<file path="config.mk">
export PLATFORM = asap7
export DESIGN_NAME = ad9361_lvds_ctrl_flat
export DESIGN_NICKNAME = d
export VERILOG_FILES = /design/src/rtl/ad9361_lvds_ctrl_if.sv /design/src/rtl/ad9361_lvds_ctrl.sv /design/src/flat_wrapper.sv
export SDC_FILE = /design/constraint.sdc
export NUM_CORES = 1
export LEC_CHECK = 0
export BUFFER_PORTS_ARGS = -buffer_cell BUFx2_ASAP7_75t_R
export CORE_MARGIN = 2
export CORE_UTILIZATION = 60
export CORNER = BC
export CTS_CLUSTER_DIAMETER = 50
export DETAILED_ROUTE_END_ITERATION = 10
export HOLD_SLACK_MARGIN = 2.0
export PLACE_DENSITY = 0.88
export SLEW_MARGIN = 20
export SYNTH_ARGS = -nofsm -noshare
export SYNTH_HDL_FRONTEND = slang
export SYNTH_SLANG_ARGS = --single-unit
</file>
<file path="constraint.sdc">
# times in ps, capacitances in fF
create_clock -name clk -period 580 [get_ports clk]
set_input_delay 174 -clock clk [delete_from_list [all_inputs] [get_ports clk]]
set_output_delay 174 -clock clk [all_outputs]
set_load 5 [all_outputs]
</file>
<file path="src/rtl/ad9361_lvds_ctrl_if.sv">
// Signal bundle between the AD9361 LVDS controller and its user/I/O side.
// master is the controller end, slave is the I/O block plus sample user.
interface ad9361_lvds_ctrl_if;
    logic        resync;
    logic        clk_reset;
    logic        io_reset;
    logic [13:0] rx_ddr;
    logic [13:0] tx_ddr;
    logic [11:0] rx_i;
    logic [11:0] rx_q;
    logic        rx_valid;
    logic        tx_en;
    logic [11:0] tx_i;
    logic [11:0] tx_q;
    logic        tx_ready;
    logic        locked;
    logic        frame_err;

    modport master (
        input  resync, rx_ddr, tx_en, tx_i, tx_q,
        output clk_reset, io_reset, tx_ddr,
        output rx_i, rx_q, rx_valid, tx_ready,
        output locked, frame_err
    );

    modport slave (
        output resync, rx_ddr, tx_en, tx_i, tx_q,
        input  clk_reset, io_reset, tx_ddr,
        input  rx_i, rx_q, rx_valid, tx_ready,
        input  locked, frame_err
    );
endinterface

</file>
<file path="src/rtl/ad9361_lvds_ctrl.sv">
// AD9361 1R1T LVDS DDR controller: I/O reset sequencing, RX frame
// alignment with edge-swap recovery, RX unpack and TX pack.
module ad9361_lvds_ctrl #(
    parameter int RST_HOLD = 32,
    parameter int IO_DLY   = 8,
    parameter int LOCK_CNT = 16,
    parameter int ERR_MAX  = 4
) (
    input logic clk,
    input logic rst_n,
    ad9361_lvds_ctrl_if.master bus
);
    localparam int RW = $clog2(RST_HOLD + IO_DLY + 1);
    localparam int GW = $clog2(LOCK_CNT + 1);
    localparam int EW = $clog2(ERR_MAX + 1);

    typedef enum logic [1:0] {
        RST_SEQ = 2'd0,
        SEARCH  = 2'd1,
        LOCKED  = 2'd2
    } state_e;

    state_e      state_q;
    logic [RW-1:0] rcnt_q;
    logic [GW-1:0] good_q, good_d;
    logic [EW-1:0] err_q, err_d;
    logic        sw_q, pf_q, pfn_q;
    logic [5:0]  pn_q, ai_q, aq_q;
    logic        a_ok_q;
    logic        clk_rst_q, io_rst_q;
    logic [13:0] tx_ddr_q;
    logic [11:0] tx_lo_q;
    logic        tx_rdy_q;
    logic [11:0] rx_i_q, rx_q_q;
    logic        rx_vld_q, locked_q, ferr_q;

    logic [5:0]  pos, neg, p_d, n_d;
    logic        fp, fn, fa, fb, pair_ok;

    assign pos = bus.rx_ddr[5:0];
    assign fp  = bus.rx_ddr[6];
    assign neg = bus.rx_ddr[12:7];
    assign fn  = bus.rx_ddr[13];

    // sw=1 rebuilds the pair from last cycle's negedge and this posedge
    always_comb begin
        p_d = sw_q ? pn_q  : pos;
        n_d = sw_q ? pos   : neg;
        fa  = sw_q ? pfn_q : fp;
        fb  = sw_q ? fp    : fn;
        pair_ok = (fa == fb) && (fa != pf_q);
        good_d = good_q + GW'(1);
        err_d  = err_q + EW'(1);
    end

    always_ff @(posedge clk or negedge rst_n) begin
        if (!rst_n) begin
            state_q   <= RST_SEQ;
            rcnt_q    <= '0;
            good_q    <= '0;
            err_q     <= '0;
            sw_q      <= 1'b0;
            pf_q      <= 1'b0;
            pfn_q     <= 1'b0;
            pn_q      <= '0;
            ai_q      <= '0;
            aq_q      <= '0;
            a_ok_q    <= 1'b0;
            clk_rst_q <= 1'b1;
            io_rst_q  <= 1'b1;
            tx_ddr_q  <= '0;
            tx_lo_q   <= '0;
            tx_rdy_q  <= 1'b0;
            rx_i_q    <= '0;
            rx_q_q    <= '0;
            rx_vld_q  <= 1'b0;
            locked_q  <= 1'b0;
            ferr_q    <= 1'b0;
        end else begin
            pn_q     <= neg;
            pfn_q    <= fn;
            rx_vld_q <= 1'b0;
            ferr_q   <= 1'b0;
            if (bus.resync) begin
                state_q   <= RST_SEQ;
                rcnt_q    <= '0;
                good_q    <= '0;
                err_q     <= '0;
                a_ok_q    <= 1'b0;
                clk_rst_q <= 1'b1;
                io_rst_q  <= 1'b1;
                tx_ddr_q  <= '0;
                tx_lo_q   <= '0;
                tx_rdy_q  <= 1'b0;
                locked_q  <= 1'b0;
            end else begin
                unique case (state_q)
                    RST_SEQ: begin
                        rcnt_q   <= rcnt_q + RW'(1);
                        a_ok_q   <= 1'b0;
                        tx_ddr_q <= '0;
                        tx_lo_q  <= '0;
                        tx_rdy_q <= 1'b0;
                        if (rcnt_q == RW'(RST_HOLD - 1))
                            clk_rst_q <= 1'b0;
                        if (rcnt_q == RW'(RST_HOLD + IO_DLY - 1)) begin
                            io_rst_q <= 1'b0;
                            state_q  <= SEARCH;
                        end
                    end
                    SEARCH: begin
                        if (fa != fb) begin
                            sw_q   <= ~sw_q;
                            good_q <= '0;
                        end else begin
                            pf_q <= fa;
                            if (!pair_ok) begin
                                good_q <= '0;
                            end else if (good_d == GW'(LOCK_CNT)) begin
                                good_q   <= '0;
                                state_q  <= LOCKED;
                                locked_q <= 1'b1;
                            end else begin
                                good_q <= good_d;
                            end
                        end
                    end
                    LOCKED: begin
                        // expected frame phase free-runs once aligned
                        pf_q <= ~pf_q;
                        if (pair_ok) begin
                            err_q <= '0;
                        end else begin
                            ferr_q <= 1'b1;
                            if (err_d == EW'(ERR_MAX)) begin
                                err_q    <= '0;
                                good_q   <= '0;
                                state_q  <= SEARCH;
                                locked_q <= 1'b0;
                            end else begin
                                err_q <= err_d;
                            end
                        end
                    end
                    default: state_q <= RST_SEQ;
                endcase

                if (state_q != RST_SEQ) begin
                    if (!pair_ok) begin
                        a_ok_q <= 1'b0;
                    end else if (fa) begin
                        ai_q   <= p_d;
                        aq_q   <= n_d;
                        a_ok_q <= 1'b1;
                    end else begin
                        a_ok_q <= 1'b0;
                        if (a_ok_q) begin
                            rx_i_q   <= {ai_q, p_d};
                            rx_q_q   <= {aq_q, n_d};
                            rx_vld_q <= (state_q == LOCKED);
                        end
                    end

                    if (tx_rdy_q) begin
                        tx_rdy_q <= 1'b0;
                        if (bus.tx_en) begin
                            tx_ddr_q <= {1'b1, bus.tx_q[11:6],
                                         1'b1, bus.tx_i[11:6]};
                            tx_lo_q  <= {bus.tx_q[5:0], bus.tx_i[5:0]};
                        end else begin
                            tx_ddr_q <= 14'h2040;
                            tx_lo_q  <= '0;
                        end
                    end else begin
                        tx_rdy_q <= 1'b1;
                        tx_ddr_q <= {1'b0, tx_lo_q[11:6],
                                     1'b0, tx_lo_q[5:0]};
                    end
                end
            end
        end
    end

    assign bus.clk_reset = clk_rst_q;
    assign bus.io_reset  = io_rst_q;
    assign bus.tx_ddr    = tx_ddr_q;
    assign bus.tx_ready  = tx_rdy_q;
    assign bus.rx_i      = rx_i_q;
    assign bus.rx_q      = rx_q_q;
    assign bus.rx_valid  = rx_vld_q;
    assign bus.locked    = locked_q;
    assign bus.frame_err = ferr_q;
endmodule

</file>
<file path="src/flat_wrapper.sv">
// flat-port wrapper written by rule: the top's interface ports become plain ports
module ad9361_lvds_ctrl_flat 
#(
    parameter int RST_HOLD = 32,
    parameter int IO_DLY   = 8,
    parameter int LOCK_CNT = 16,
    parameter int ERR_MAX  = 4
)
  (clk, rst_n, bus_resync, bus_rx_ddr, bus_tx_en, bus_tx_i, bus_tx_q, bus_clk_reset, bus_io_reset, bus_tx_ddr, bus_rx_i, bus_rx_q, bus_rx_valid, bus_tx_ready, bus_locked, bus_frame_err);
  ad9361_lvds_ctrl_if bus_i ();
  input logic clk;
  input logic rst_n;
  input wire logic [$bits(bus_i.resync)-1:0] bus_resync;
  input wire logic [$bits(bus_i.rx_ddr)-1:0] bus_rx_ddr;
  input wire logic [$bits(bus_i.tx_en)-1:0] bus_tx_en;
  input wire logic [$bits(bus_i.tx_i)-1:0] bus_tx_i;
  input wire logic [$bits(bus_i.tx_q)-1:0] bus_tx_q;
  output wire logic [$bits(bus_i.clk_reset)-1:0] bus_clk_reset;
  output wire logic [$bits(bus_i.io_reset)-1:0] bus_io_reset;
  output wire logic [$bits(bus_i.tx_ddr)-1:0] bus_tx_ddr;
  output wire logic [$bits(bus_i.rx_i)-1:0] bus_rx_i;
  output wire logic [$bits(bus_i.rx_q)-1:0] bus_rx_q;
  output wire logic [$bits(bus_i.rx_valid)-1:0] bus_rx_valid;
  output wire logic [$bits(bus_i.tx_ready)-1:0] bus_tx_ready;
  output wire logic [$bits(bus_i.locked)-1:0] bus_locked;
  output wire logic [$bits(bus_i.frame_err)-1:0] bus_frame_err;
  assign bus_i.resync = bus_resync;
  assign bus_i.rx_ddr = bus_rx_ddr;
  assign bus_i.tx_en = bus_tx_en;
  assign bus_i.tx_i = bus_tx_i;
  assign bus_i.tx_q = bus_tx_q;
  assign bus_clk_reset = bus_i.clk_reset;
  assign bus_io_reset = bus_i.io_reset;
  assign bus_tx_ddr = bus_i.tx_ddr;
  assign bus_rx_i = bus_i.rx_i;
  assign bus_rx_q = bus_i.rx_q;
  assign bus_rx_valid = bus_i.rx_valid;
  assign bus_tx_ready = bus_i.tx_ready;
  assign bus_locked = bus_i.locked;
  assign bus_frame_err = bus_i.frame_err;
  ad9361_lvds_ctrl #(.RST_HOLD(RST_HOLD), .IO_DLY(IO_DLY), .LOCK_CNT(LOCK_CNT), .ERR_MAX(ERR_MAX)) u_core (.clk(clk), .rst_n(rst_n), .bus(bus_i));
endmodule
</file>
Yosys cells after proc, flatten, opt, wreduce, memory -nomap -nowiden

Index checks and enable logic that the tools add are counted.
W data, S select, Z words.

Equal/unequal tests: 16
$add $sub $neg: 3
Reduce and logical (&&, ||, !) cells: 19
Mux-type cells: 66
Bitwise operators: 4

Operators by type and width:

| cell                  | number |
|---|---|
| $mux W12              | 5 |
| $mux W14              | 4 |
| $mux W1               | 31 |
| $mux W5               | 6 |
| $mux W6               | 4 |
| $mux W2               | 7 |
| $mux W13              | 1 |
| $mux W3               | 4 |
| $ne A3 B2 Y1 const B  | 4 |
| $reduce_and A6 Y1     | 2 |
| $reduce_bool A2 Y1    | 6 |
| $pmux W5 S2           | 1 |
| $reduce_and A3 Y1     | 3 |
| $add A6 B1 Y6 const B | 1 |
| $eq A6 B5 Y1 const B  | 1 |
| $eq A6 B6 Y1 const B  | 1 |
| $ne A3 B3 Y1 const B  | 2 |
| $pmux W2 S3           | 1 |
| $reduce_bool A3 Y1    | 2 |
| $add A5 B1 Y5 const B | 1 |
| $eq A5 B5 Y1 const B  | 1 |
| $reduce_and A5 Y1     | 1 |
| $not A1 Y1            | 4 |
| $pmux W1 S2           | 2 |
| 11 further kinds      | 13 |

Register bits after elaboration: 94
Logic and storage cells: 129
Output and inout bits: 44

Depth between registers and ports, before layout

Gate-level depths: netlist (run 1).

Word-level depth: 7
Depth in mapped cells: 8
Mapped depth without buffers: 6

Worst setup path before layout (run 1)

Ideal clock, no wire load.

Kind: input-to-reg
From: input port bus_rx_ddr[13]
To: register u_core.ai_q[4]
Stages on the path: 8
Arrival: 309.6 ps
Path buffers: 2
Required time: 565.3 ps
Setup slack: 255.7 ps
Setup time: 14.7 ps
Path through: INVx1 > AND2x2 > OA21x2 > OR5x1 > BUFx3 > BUFx6f > NAND2x1 > OA21x2

Word-level cells in the longest chain between the ends: 4

Ends and longest elaborated chain:

| element                     | RTL line                | source |
|---|---|---|
| from (decl)                 | flat_wrapper.sv:14      | `input wire logic [$bits(bus_i.rx_ddr)-1:0] bus_rx_ddr;` |
| $mux W1                     | ad9361_lvds_ctrl.sv:50  | `fb = sw_q ? fp : fn;` |
| $eq A1 B1 Y1                | ad9361_lvds_ctrl.sv:51  | `pair_ok = (fa == fb) && (fa != pf_q);` |
| $logic_and A1 B1 Y1         | ad9361_lvds_ctrl.sv:51  |  |
| $reduce_and A4 Y1 (no line) | --                      |  |
| to (signal assigned)        | ad9361_lvds_ctrl.sv:152 | `ai_q <= p_d;` |
| to (decl)                   | ad9361_lvds_ctrl.sv:28  | `logic [5:0] pn_q, ai_q, aq_q;` |

No other way between the ends.
A chain may end at the register's enable or synchronous reset.

Worst setup path after layout (run 1)

From: input port bus_resync
To: register u_core.rx_q_q[3] (netlist: u_core.bus.rx_q[3])

Word-level cells in the longest chain between the ends: 2

Ends and longest elaborated chain:

| element                     | RTL line                | source |
|---|---|---|
| from (decl)                 | flat_wrapper.sv:13      | `input wire logic [$bits(bus_i.resync)-1:0] bus_resync;` |
| $not A1 Y1 (no line)        | --                      |  |
| $reduce_and A5 Y1 (no line) | --                      |  |
| to (signal assigned)        | ad9361_lvds_ctrl.sv:159 | `rx_q_q <= {aq_q, n_d};` |
| to (decl)                   | ad9361_lvds_ctrl.sv:34  | `logic [11:0] rx_i_q, rx_q_q;` |

No other way between the ends.

==> results of run 1 <==
## cells in the final DEF (no fill, tap or decap), drive strengths merged
cell and count:
OR4 2, OA21 29, OR5 3, INV 62, AOI211 1, AND3 10
OAI22 2, AO221 2, NOR2 22, AND4 4, AND5 1, OR2 11
OA211 6, AO32 1, NOR3 1, BUF 100, OR3 10, TIEHI 93
AOI21 14, XOR2 1, OAI21 3, DFFASRHQN 93, AND2 60, AO211 2
XNOR2 2, AO21 46, NAND2 27
## flip-flops by register name, summed over array words and instances, names as in the netlist, 2 cells and up
name               count
u_core.bus.tx_ddr     13
u_core.pn_q            6
u_core.bus.rx_i       12
u_core.good_q          5
u_core.rcnt_q          6
u_core.aq_q            6
u_core.tx_lo_q        12
u_core.ai_q            6
u_core.bus.rx_q       12
u_core.state_q         2
u_core.err_q           3
## per-layer routing
layer / vias up / wire length (um)
M6: 0 / 0
M2: 2264 / 406
M1: 1639 / -
M5: 0 / 52
M7: - / 0
M3: 297 / 621
M4: 61 / 142
## power groups by stage
stage          Sequential, mW  Clock (mW)  Combinational [mW]
2_1_floorplan           0.174           0              0.0430
3_3_place_gp            0.176           0              0.0563
3_5_place_dp            0.176           0              0.0569
4_1_cts                 0.171       0.136              0.0571
5_1_grt                 0.171       0.142              0.0602
6_report                0.171       0.136              0.0573
## cell type report
cell class / instances / area share, %
flip-flops and latches: 93 / 45.7
multi-input cells: 260 / 32.6
repair buffers: 86 / 8.14
tie cells: 93 / 5.27
inverters: 62 / 3.55
well taps: 74 / 2.80
clock buffers: 14 / 2.00
## stage by stage
stage / instances / instance area, um2 / setup slack, ps / utilization, % / hold WS, ps
floorplan: 527 / 68.8 / 256 / - / 38.5
detailed placement: 668 / 75.6 / 149 / 73.4 / 40.1
CTS: 682 / 77.2 / 199 / 74.9 / 37.8
global placement: 668 / 75.6 / 153 / 73.4 / 39.6
global route: 682 / 77.2 / 187 / 74.9 / 39.4
finish: 682 / 77.2 / 193 / 74.9 / 37.0
## kinds of logic (layout without fill, tap and decap cells)
logic type             Yosys count  in the layout
XOR/XNOR                         3              3
other                            1             93
AND/OR/NAND/NOR                151            151
flip-flops                      93             93
AO/OA/AOI/OAI                  106            106
buffers and inverters           81            162
## final timing paths
path | from | end | slack, ps | cells past startpoint
worst max-delay path | bus_resync | u_core.bus.rx_q[3] | 193 | 5
worst min-delay path | u_core.ai_q[4] | u_core.bus.rx_i[10] | 37 | 1
worst max register to register | u_core.sw_q | u_core.bus.rx_q[3] | 254 | 6
min in group asynchronous | rst_n | u_core.bus.rx_i[6] | 157 | 1
max in group asynchronous | rst_n | u_core.good_q[0] | 323 | 2
worst min register to register | u_core.ai_q[4] | u_core.bus.rx_i[10] | 37 | 1
## worst max-delay path: cells and delay by family
kind	cells	cell delay [ps]
buffers and inverters	2	61
AO/OA/AOI/OAI	1	33
AND/OR/NAND/NOR	2	137
==> results.tsv, run 1 <==
stage	metric	value	unit
power_and_ir_drop	p_leak	39.0	nW
floorplan	core	103	um2
global_routing	grt-ovfl-total	0	
final_layout	drive_gt1_share	35.9	%
cts	cts_sinks	93	
hold_path	hp-class	reg -> reg	
detailed_routing	route.detailed.wl_per_inst	1.79	um
yosys	synth_area	64.8	um2
cts	cts-root-buf	BUFx2	
floorplan	dieWidth	14.4	um
detailed_routing	drtPass1Iterations	4	
sta	hold_viol_final	0	
yosys	synthTopCellsByArea	DFFASRHQNx1 54%, AND2x2 8.0%, AO21x1 5.5%	
detailed_routing	drt-total-wl	1220	um
floorplan	initial_core_util	62.9	%
sta	period_share	66.8	%
detailed_routing	drt_iter0_drc	89	
worst_setup_path	critPathLaunchType	input port	
job	cap_violations	0	
final_layout	antenna_cells	0	
power_and_ir_drop	ir_worst_vdd	2.41	mV
sta	min_period	387	ps
floorplan	ioPinCount	86	
cts	insertion_delay	47	ps
global_routing	grtUsagem4	2.63	%
floorplan	dieArea	207	um2
power_and_ir_drop	p_switching	113	uW
yosys	yosysWarnings	1	
placement	gp_congestion	0.550	
floorplan	die_h	14.4	um
detailed_routing	vias_per_cell	6.25	
final_layout	synthToLayoutAreaGrowth	19.1	%
cts	post_cts_resized	0	
worst_setup_path	crit_type	in -> reg	
yosys	ys_ff_latch	93	
sta	setup-tns-final	0	ps
global_routing	track_usage	7.20	%
yosys	synth-compound-area-share	17.1	%
power_and_ir_drop	pwr-share-comb	15.8	%
worst_setup_path	crit_path_cell_trace	BUFx2 > INVx1 > AND2x2 > AND5x1 > OA21x2	
placement	dpl.hpwl	941	um
cts	cts_tree	built	
worst_setup_path	crit_fanout	25	
final_layout	final_nets	647	
cts	clockBufferDepth	2	
yosys	synth_comb_area_leader	simple AND/OR/NAND/NOR gates	
yosys	ys_types	33	
yosys	synth-adder-area-share	0	%
detailed_routing	ant_nets	0	
final_layout	num-fill-cells	524	
detailed_routing	vias	4261	
power_and_ir_drop	intPower	250	uW
floorplan	rows	37	
cts	htree_num_levels	3	
worst_setup_path	critical_path_arrival	420	ps
global_routing	grt_max_degree	64	
yosys	yosys.area_share.simple	20.9	%
global_routing	grtUsagem3	14.8	%
yosys	async_flop_share	100	%
global_routing	grt_pass1_vias	4025	
worst_setup_path	end_kind	flip-flop	
status	status	finished clean	
sta	max_freq	2580	MHz
sta	worst_pin_slew	224	ps
yosys	synth.most_common_cell	DFFASRHQNx1	
global_routing	grt_pass1_wl	1980	um
power_and_ir_drop	clkPwrFrac	37.3	%
worst_setup_path	cpPeakStageDelay	95	ps
power_and_ir_drop	power	364	uW
cts	cts_made_buffers	9	
yosys	ys.flop_type	DFFASRHQNx1	
sta	fin_worst_skew	4.03	ps
sta	rsz0062_at_grt	false	
worst_setup_path	worstPathRequired	612	ps
yosys	synth_common_cells	93 x DFFASRHQNx1, 61 x INVx1, 59 x AND2x2	
yosys	syn_inst	435	
yosys	ys_seq_area_share	54.4	%
power_and_ir_drop	seqPwrFrac	46.9	%
cts	cts_setup_buffers	0	
cts	hold_buffers	0	
power_and_ir_drop	switching_share	31.1	%
yosys	synth_xor_area_share	0.743	%
global_routing	gr-usage-m2	15.1	%
yosys	syn_avg_cell_area	0.149	um2
yosys	yosysTopAreaCell	DFFASRHQNx1	
final_layout	layout.area.seq	35.3	um2
final_layout	multi_input_comb_area	25.1	um2
sta	slew_headroom	30.0	%
cts	clk_pin_slew	30	ps
sta	slew_violations	0	
yosys	synth_top_area_share	54.4	%
placement	placement.io_buffers	85	
global_routing	grt-busiest-layer	M2	
sta	finalSetupViolCount	0	
worst_setup_path	cpMaxStageDelayCell	AND5x1	
power_and_ir_drop	powerDensity	4710	mW/mm2
detailed_routing	post-route-drc-count	0	
(Power assumes the default switching activity.)
==> run 2, diff against run 1 <==
--- a/config.mk
+++ b/config.mk
@@ -5,14 +5,15 @@
 export SDC_FILE = /design/constraint.sdc
 export NUM_CORES = 1
 export LEC_CHECK = 0
+export ABC_AREA = 1
 export BUFFER_PORTS_ARGS = -buffer_cell BUFx2_ASAP7_75t_R
 export CORE_MARGIN = 2
-export CORE_UTILIZATION = 60
+export CORE_UTILIZATION = 52
 export CORNER = BC
 export CTS_CLUSTER_DIAMETER = 50
 export DETAILED_ROUTE_END_ITERATION = 10
 export HOLD_SLACK_MARGIN = 2.0
-export PLACE_DENSITY = 0.88
+export PLACE_DENSITY = 0.82
 export SLEW_MARGIN = 20
 export SYNTH_ARGS = -nofsm -noshare
 export SYNTH_HDL_FRONTEND = slang
==> constraint.sdc (replaced) <==
# times in ps, capacitances in fF
create_clock -name clk -period 340 [get_ports clk]
set_input_delay 102 -clock clk [delete_from_list [all_inputs] [get_ports clk]]
set_output_delay 102 -clock clk [all_outputs]
set_load 5 [all_outputs]
==> results.tsv, run 2 <==
stage	metric	value	unit	change
status	status	finished clean		
sta	slew_headroom	61.0	%	+31 points
final_layout	antenna_cells	0		unchanged
worst_setup_path	crit_path_start	u_core.sw_q		
final_layout	drive_gt1_share	25.0	%	-11 points
sta	fin_worst_skew	3.76	ps	-0.271 ps
worst_setup_path	cpPeakStageDelay	87	ps	-8 ps
power_and_ir_drop	p_leak	37.1	nW	-4.9%
yosys	syn_avg_cell_area	0.147	um2	-1.5%
sta	min_period	270	ps	
worst_setup_path	critical_path_arrival	307	ps	-112 ps
global_routing	grt-ovfl-total	0		unchanged
final_layout	final_cell_area	80.4	um2	+4.2%
final_layout	num-fill-cells	642		+23%
sta	rsz0062_at_grt	false		
detailed_routing	drtPass1Iterations	2		-2
placement	dpl.hpwl	976	um	+3.7%
global_routing	track_usage	6.49	%	-0.72 points
yosys	syn_inst	460		+5.7%
worst_setup_path	crit_type	reg -> reg		
yosys	synth.most_common_cell	DFFASRHQNx1		
global_routing	grt_pass1_wl	2040	um	+3.3%
placement	post_dp_cell_area	78.8	um2	+4.2%
yosys	ys_ff_latch	93		unchanged
yosys	ys_seq_area_share	52.3	%	-2.2 points
yosys	synthTopCellsByArea	DFFASRHQNx1 52%, AO21x1 6.5%, NAND2x1 6.1%		
floorplan	die_h	15.4	um	+6.9%
sta	worst_pin_slew	125	ps	-99.0 ps
cts	insertion_delay	50	ps	+2 ps
placement	place_inst	706		+5.7%
sta	hold_viol_final	0		unchanged
global_routing	grt_pass1_vias	4175		+3.7%
floorplan	ioPinCount	86		unchanged
final_layout	layout.area.seq	35.3	um2	unchanged
yosys	yosysWarnings	1		unchanged
global_routing	grt_max_degree	40		-38%
cts	hold_buffers	0		unchanged
sta	max_freq	3700	MHz	
cts	clk_pin_slew	21	ps	-9 ps
yosys	ys.flop_type	DFFASRHQNx1		
yosys	synth_area	67.5	um2	+4.1%
yosys	synth_top_area_share	52.3	%	-2.2 points
final_layout	synthToLayoutAreaGrowth	19.2	%	about the same
worst_setup_path	worstPathRequired	377	ps	-235 ps
floorplan	dieWidth	15.4	um	+6.9%
detailed_routing	route.detailed.wl_per_inst	1.71	um	-4.7%
detailed_routing	drt-total-wl	1230	um	+0.90%
detailed_routing	ant_nets	0		unchanged
placement	placement.io_buffers	85		unchanged
worst_setup_path	end_kind	flip-flop		
cts	cts_tree	built		
detailed_routing	drt_iter0_drc	86		-3.4%
final_layout	largest_register_ffs	13		unchanged
detailed_routing	vias	4375		+2.7%
floorplan	rows	41		+11%
cts	htree_num_levels	3		unchanged
final_layout	layout_common_cells	93 x DFFASRHQNx1, 93 x TIEHIx1, 85 x BUFx2, 70 x INVx1, 50 x AO21x1		
sta	setup-tns-final	0	ps	unchanged
final_layout	multi_input_comb_area	26.8	um2	+6.8%
worst_setup_path	crit_path_cell_trace	NOR2x1 > OAI21x1 > NAND2x2 > NOR2x2 > NAND2x2 > BUFx6f > NOR2x1 > AO21x1		
worst_setup_path	crit_fanout	36		+44%
placement	gp_congestion	0.536		-2.5%
sta	finalSetupViolCount	0		unchanged
yosys	ys_types	29		-12%
floorplan	initial_core_util	54.0	%	-8.9 points
power_and_ir_drop	ir_worst_vdd	8.83	mV	+270%
power_and_ir_drop	powerDensity	15600	mW/mm2	+230%
floorplan	dieArea	237	um2	+14%
worst_setup_path	critPathLaunchType	flip-flop		
cts	post_cts_resized	0		unchanged
hold_path	min-delay-start	u_core.good_q[4]		
job	cap_violations	0		unchanged
yosys	async_flop_share	100	%	unchanged
cts	cts_sinks	93		unchanged
cts	cts-root-buf	BUFx4		
final_layout	final_nets	677		+4.6%
detailed_routing	vias_per_cell	6.06		-3.0%
cts	cts_setup_buffers	0		unchanged
yosys	yosysTopAreaCell	DFFASRHQNx1		
final_layout	fin_cells	722		+5.9%
yosys	synth_common_cells	93 x DFFASRHQNx1, 70 x INVx1, 50 x AO21x1		
sta	period_share	79.5	%	
hold_path	hp-class	reg -> reg		
floorplan	core	125	um2	+21%
worst_setup_path	worstReg2RegStart	u_core.sw_q		
cts	cts_made_buffers	9		unchanged
detailed_routing	post-route-drc-count	0		unchanged
cts	clockBufferDepth	2		unchanged
worst_setup_path	cpMaxStageDelayCell	DFFASRHQNx1		
sta	slew_violations	0		unchanged
==> run 2: worst paths after layout <==
check                                            end  slack [ps]  depth (start not counted)
worst min register to register      u_core.good_q[4]          38                          1
worst min-delay path                u_core.good_q[4]          38                          1
worst max register to register    u_core.bus.rx_q[9]          70                          8
max in group asynchronous                u_core.sw_q         188                          2
worst max-delay path              u_core.bus.rx_q[9]          70                          8
min in group asynchronous       u_core.bus.tx_ddr[4]          65                          1
==> run 2: worst max-delay path: cells and delay by family (launching register included) <==
kind                   cells  cell delay, ps
buffers and inverters      1              19
AOI/OAI and AO/OA          2              36
DFF                        1              87
and+or+nand+nor            5              96
==> run 2: per-layer routing <==
| metal | track usage, % | part of all wire (%) | wire length (um) |
|---|---|---|---|
| M3 | 12.8 | 50 | 613 |
| M4 | 2.03 | 7.5 | 92 |
| M2 | 13.3 | 35 | 434 |
| M7 | 0 | 0 | 0 |
| M6 | 0 | 0 | 0 |
| M5 | 3.78 | 7.5 | 93 |
==> run 2: area by class of cell <==
class	count	share of cell area (%)
clock buffers	10	1.36
clock inverters	6	0.671
inverters	75	4.24
multi-input cells	272	33.4
flip-flops and latches	93	43.8
well taps	82	2.97
tie cells	93	5.06
repair buffers	91	8.50
==> run 2: kinds of logic after synthesis <==
| group | after synthesis | share of synthesized area, % |
|---|---|---|
| other | 1 | 0.0648 |
| buffers and inverters | 94 | 7.91 |
| AND/OR/NAND/NOR | 155 | 21.5 |
| AO/OA/AOI/OAI | 113 | 17.3 |
| flip-flops | 93 | 52.3 |
| XOR/XNOR | 4 | 0.951 |
==> run 2: where the power goes <==
part	total [mW]	switching, mW	internal (mW)	leakage (nW)
registers	0.470	0.0686	0.401	9.80
clock network	0.238	0.149	0.0889	1.24
logic	0.546	0.338	0.207	26.0
==> run 2: through the flow <==
step	worst slack (ps)	util, %	total power [mW]	hold slack, ps
6_report	69.7	64.4	1.25	38.0
5_1_grt	62.6	64.4	1.30	40.1
4_1_cts	72.0	64.4	1.26	37.9
3_5_place_dp	61.1	63.1	1.03	37.8
3_3_place_gp	64.4	63.1	1.02	37.2
2_1_floorplan	85.6	-	0.945	35.7
==> run 3, diff against run 2 <==
==> constraint.sdc (replaced) <==
# times in ps, capacitances in fF
create_clock -name clk -period 220 [get_ports clk]
set_input_delay 66 -clock clk [delete_from_list [all_inputs] [get_ports clk]]
set_output_delay 66 -clock clk [all_outputs]
set_load 5 [all_outputs]
==> results.tsv, run 3 (same netlist as run 2, synthesis figures left out) <==
stage	metric	value	unit	change
detailed_routing	vias	4495		+2.7%
placement	placement.io_buffers	85		unchanged
sta	period_share	96.3	%	+17 points
worst_setup_path	crit_type	reg -> reg		
final_layout	antenna_cells	0		unchanged
worst_setup_path	worstPathRequired	255	ps	-122 ps
worst_setup_path	crit_path_cell_trace	BUFx6f > NAND2x2 > INVx1 > OAI21x1 > NAND2x2 > AND3x1 > BUFx6f > NOR2x1 > AO21x1		
sta	worst_pin_slew	104	ps	-21.0 ps
cts	clockBufferDepth	2		unchanged
cts	cts_made_buffers	9		unchanged
sta	min_period	212	ps	-58.5 ps
final_layout	layout.area.seq	35.3	um2	unchanged
placement	dpl.hpwl	1000	um	+2.8%
detailed_routing	vias_per_cell	6.06		about the same
detailed_routing	drt-total-wl	1270	um	+2.5%
sta	finalSetupViolCount	0		unchanged
cts	insertion_delay	48	ps	-2 ps
cts	htree_num_levels	3		unchanged
sta	slew_violations	0		unchanged
sta	fin_worst_skew	2.87	ps	-0.892 ps
sta	hold_viol_final	0		unchanged
sta	rsz0062_at_grt	false		
floorplan	rows	41		unchanged
job	cap_violations	0		unchanged
final_layout	drive_gt1_share	27.4	%	+2.4 points
sta	setup-tns-final	0	ps	unchanged
global_routing	grt-ovfl-total	0		unchanged
final_layout	final_nets	697		+3.0%
final_layout	largest_register_ffs	13		unchanged
detailed_routing	ant_nets	0		unchanged
final_layout	synthToLayoutAreaGrowth	23.0	%	
worst_setup_path	critical_path_arrival	247	ps	-60 ps
cts	cts_sinks	93		unchanged
floorplan	core	125	um2	unchanged
cts	cts-root-buf	BUFx4		
global_routing	grt_pass1_wl	2070	um	+1.6%
final_layout	multi_input_comb_area	27.0	um2	+0.49%
power_and_ir_drop	p_leak	39.7	nW	+7.0%
final_layout	num-fill-cells	636		-0.93%
sta	slew_headroom	67.5	%	+6.6 points
global_routing	grt_pass1_vias	4284		+2.6%
cts	hold_buffers	0		unchanged
worst_setup_path	end_kind	flip-flop		
floorplan	dieArea	237	um2	unchanged
detailed_routing	route.detailed.wl_per_inst	1.70	um	-0.25%
detailed_routing	drtPass1Iterations	4		+2
floorplan	die_h	15.4	um	unchanged
floorplan	ioPinCount	86		unchanged
sta	max_freq	4720	MHz	+28%
detailed_routing	post-route-drc-count	0		unchanged
floorplan	initial_core_util	54.0	%	unchanged
global_routing	grt_max_degree	31		-23%
worst_setup_path	cpMaxStageDelayCell	DFFASRHQNx1		
power_and_ir_drop	powerDensity	24700	mW/mm2	+58%
cts	cts_tree	built		
worst_setup_path	cpPeakStageDelay	47	ps	-40 ps
worst_setup_path	cp_num_buf_inv	3		+2
final_layout	fin_util	66.4	%	+2.0 points
global_routing	track_usage	6.55	%	+0.065 points
worst_setup_path	critPathLaunchType	flip-flop		
status	status	finished clean		
final_layout	layout_common_cells	93 x DFFASRHQNx1, 93 x TIEHIx1, 85 x BUFx2, 70 x INVx1, 50 x AO21x1		
worst_setup_path	path_delay_family	simple AND/OR/NAND/NOR gates		
floorplan	dieWidth	15.4	um	unchanged
hold_path	hp-class	in -> reg		
placement	gp_congestion	0.534		-0.48%
worst_setup_path	crit_fanout	25		-31%
cts	clk_pin_slew	20	ps	about the same
power_and_ir_drop	ir_worst_vdd	15.8	mV	+79%
detailed_routing	drt_iter0_drc	113		+31%
run 3: layout make-up:
| type | count | share of cell area (%) |
|---|---|---|
| Multi-Input combinational cell | 272 | 32.5 |
| Inverter | 75 | 4.11 |
| Clock inverter | 2 | 0.193 |
| Tie cell | 93 | 4.90 |
| Timing Repair Buffer | 111 | 10.8 |
| Tap cell | 82 | 2.88 |
| Clock buffer | 14 | 2.16 |
| Sequential cell | 93 | 42.5 |
run 3: routing by layer:
layer	up-vias	share of wire, %	wire (um)	global-route usage [%]
M1	1729	-	-	-
M2	2413	33	419	13.8
M3	279	51	641	12.9
M4	74	9.2	116	1.93
M5	0	6.9	87	3.61
M6	0	0	0	0
M7	-	0	0	0
run 3: through the flow:
step / cells / power [mW] / instance area [um2] / hold slack [ps] / setup WS [ps]
2_1_floorplan: 552 / 1.46 / 71.5 / 35.7 / 1.64
3_3_place_gp: 722 / 1.61 / 80.5 / 37.0 / 2.02
3_5_place_dp: 722 / 1.63 / 80.5 / 38.1 / -1.70
4_1_cts: 738 / 2.03 / 82.5 / 14.0 / 9.87
5_1_grt: 742 / 2.12 / 83.0 / 12.1 / 1.34
6_report: 742 / 2.05 / 83.0 / 15.0 / 8.10
run 3: path summary, 6_finish.rpt:
kind                            slack, ps  cells past startpoint              endpoint              from
min in group asynchronous              27                      1  u_core.bus.tx_ddr[8]             rst_n
worst max-delay path                    8                      9        u_core.aq_q[5]       u_core.sw_q
worst max register to register          8                      9        u_core.aq_q[5]       u_core.sw_q
worst min-delay path                   15                      1        u_core.pn_q[1]     bus_rx_ddr[8]
worst min register to register         37                      1      u_core.good_q[4]  u_core.good_q[4]
max in group asynchronous             123                      2           u_core.pf_q             rst_n
run 3: what timing repair did:
item | 4_1_cts | 5_1_grt
endpoints found under the setup margin | 0 | 7
gates resized for setup | 0 | 1
setup buffers | 0 | 4
run 3: power by group:
group | switching (mW) | internal, mW
combinational | 0.556 | 0.368
clock | 0.209 | 0.205
sequential | 0.0903 | 0.620
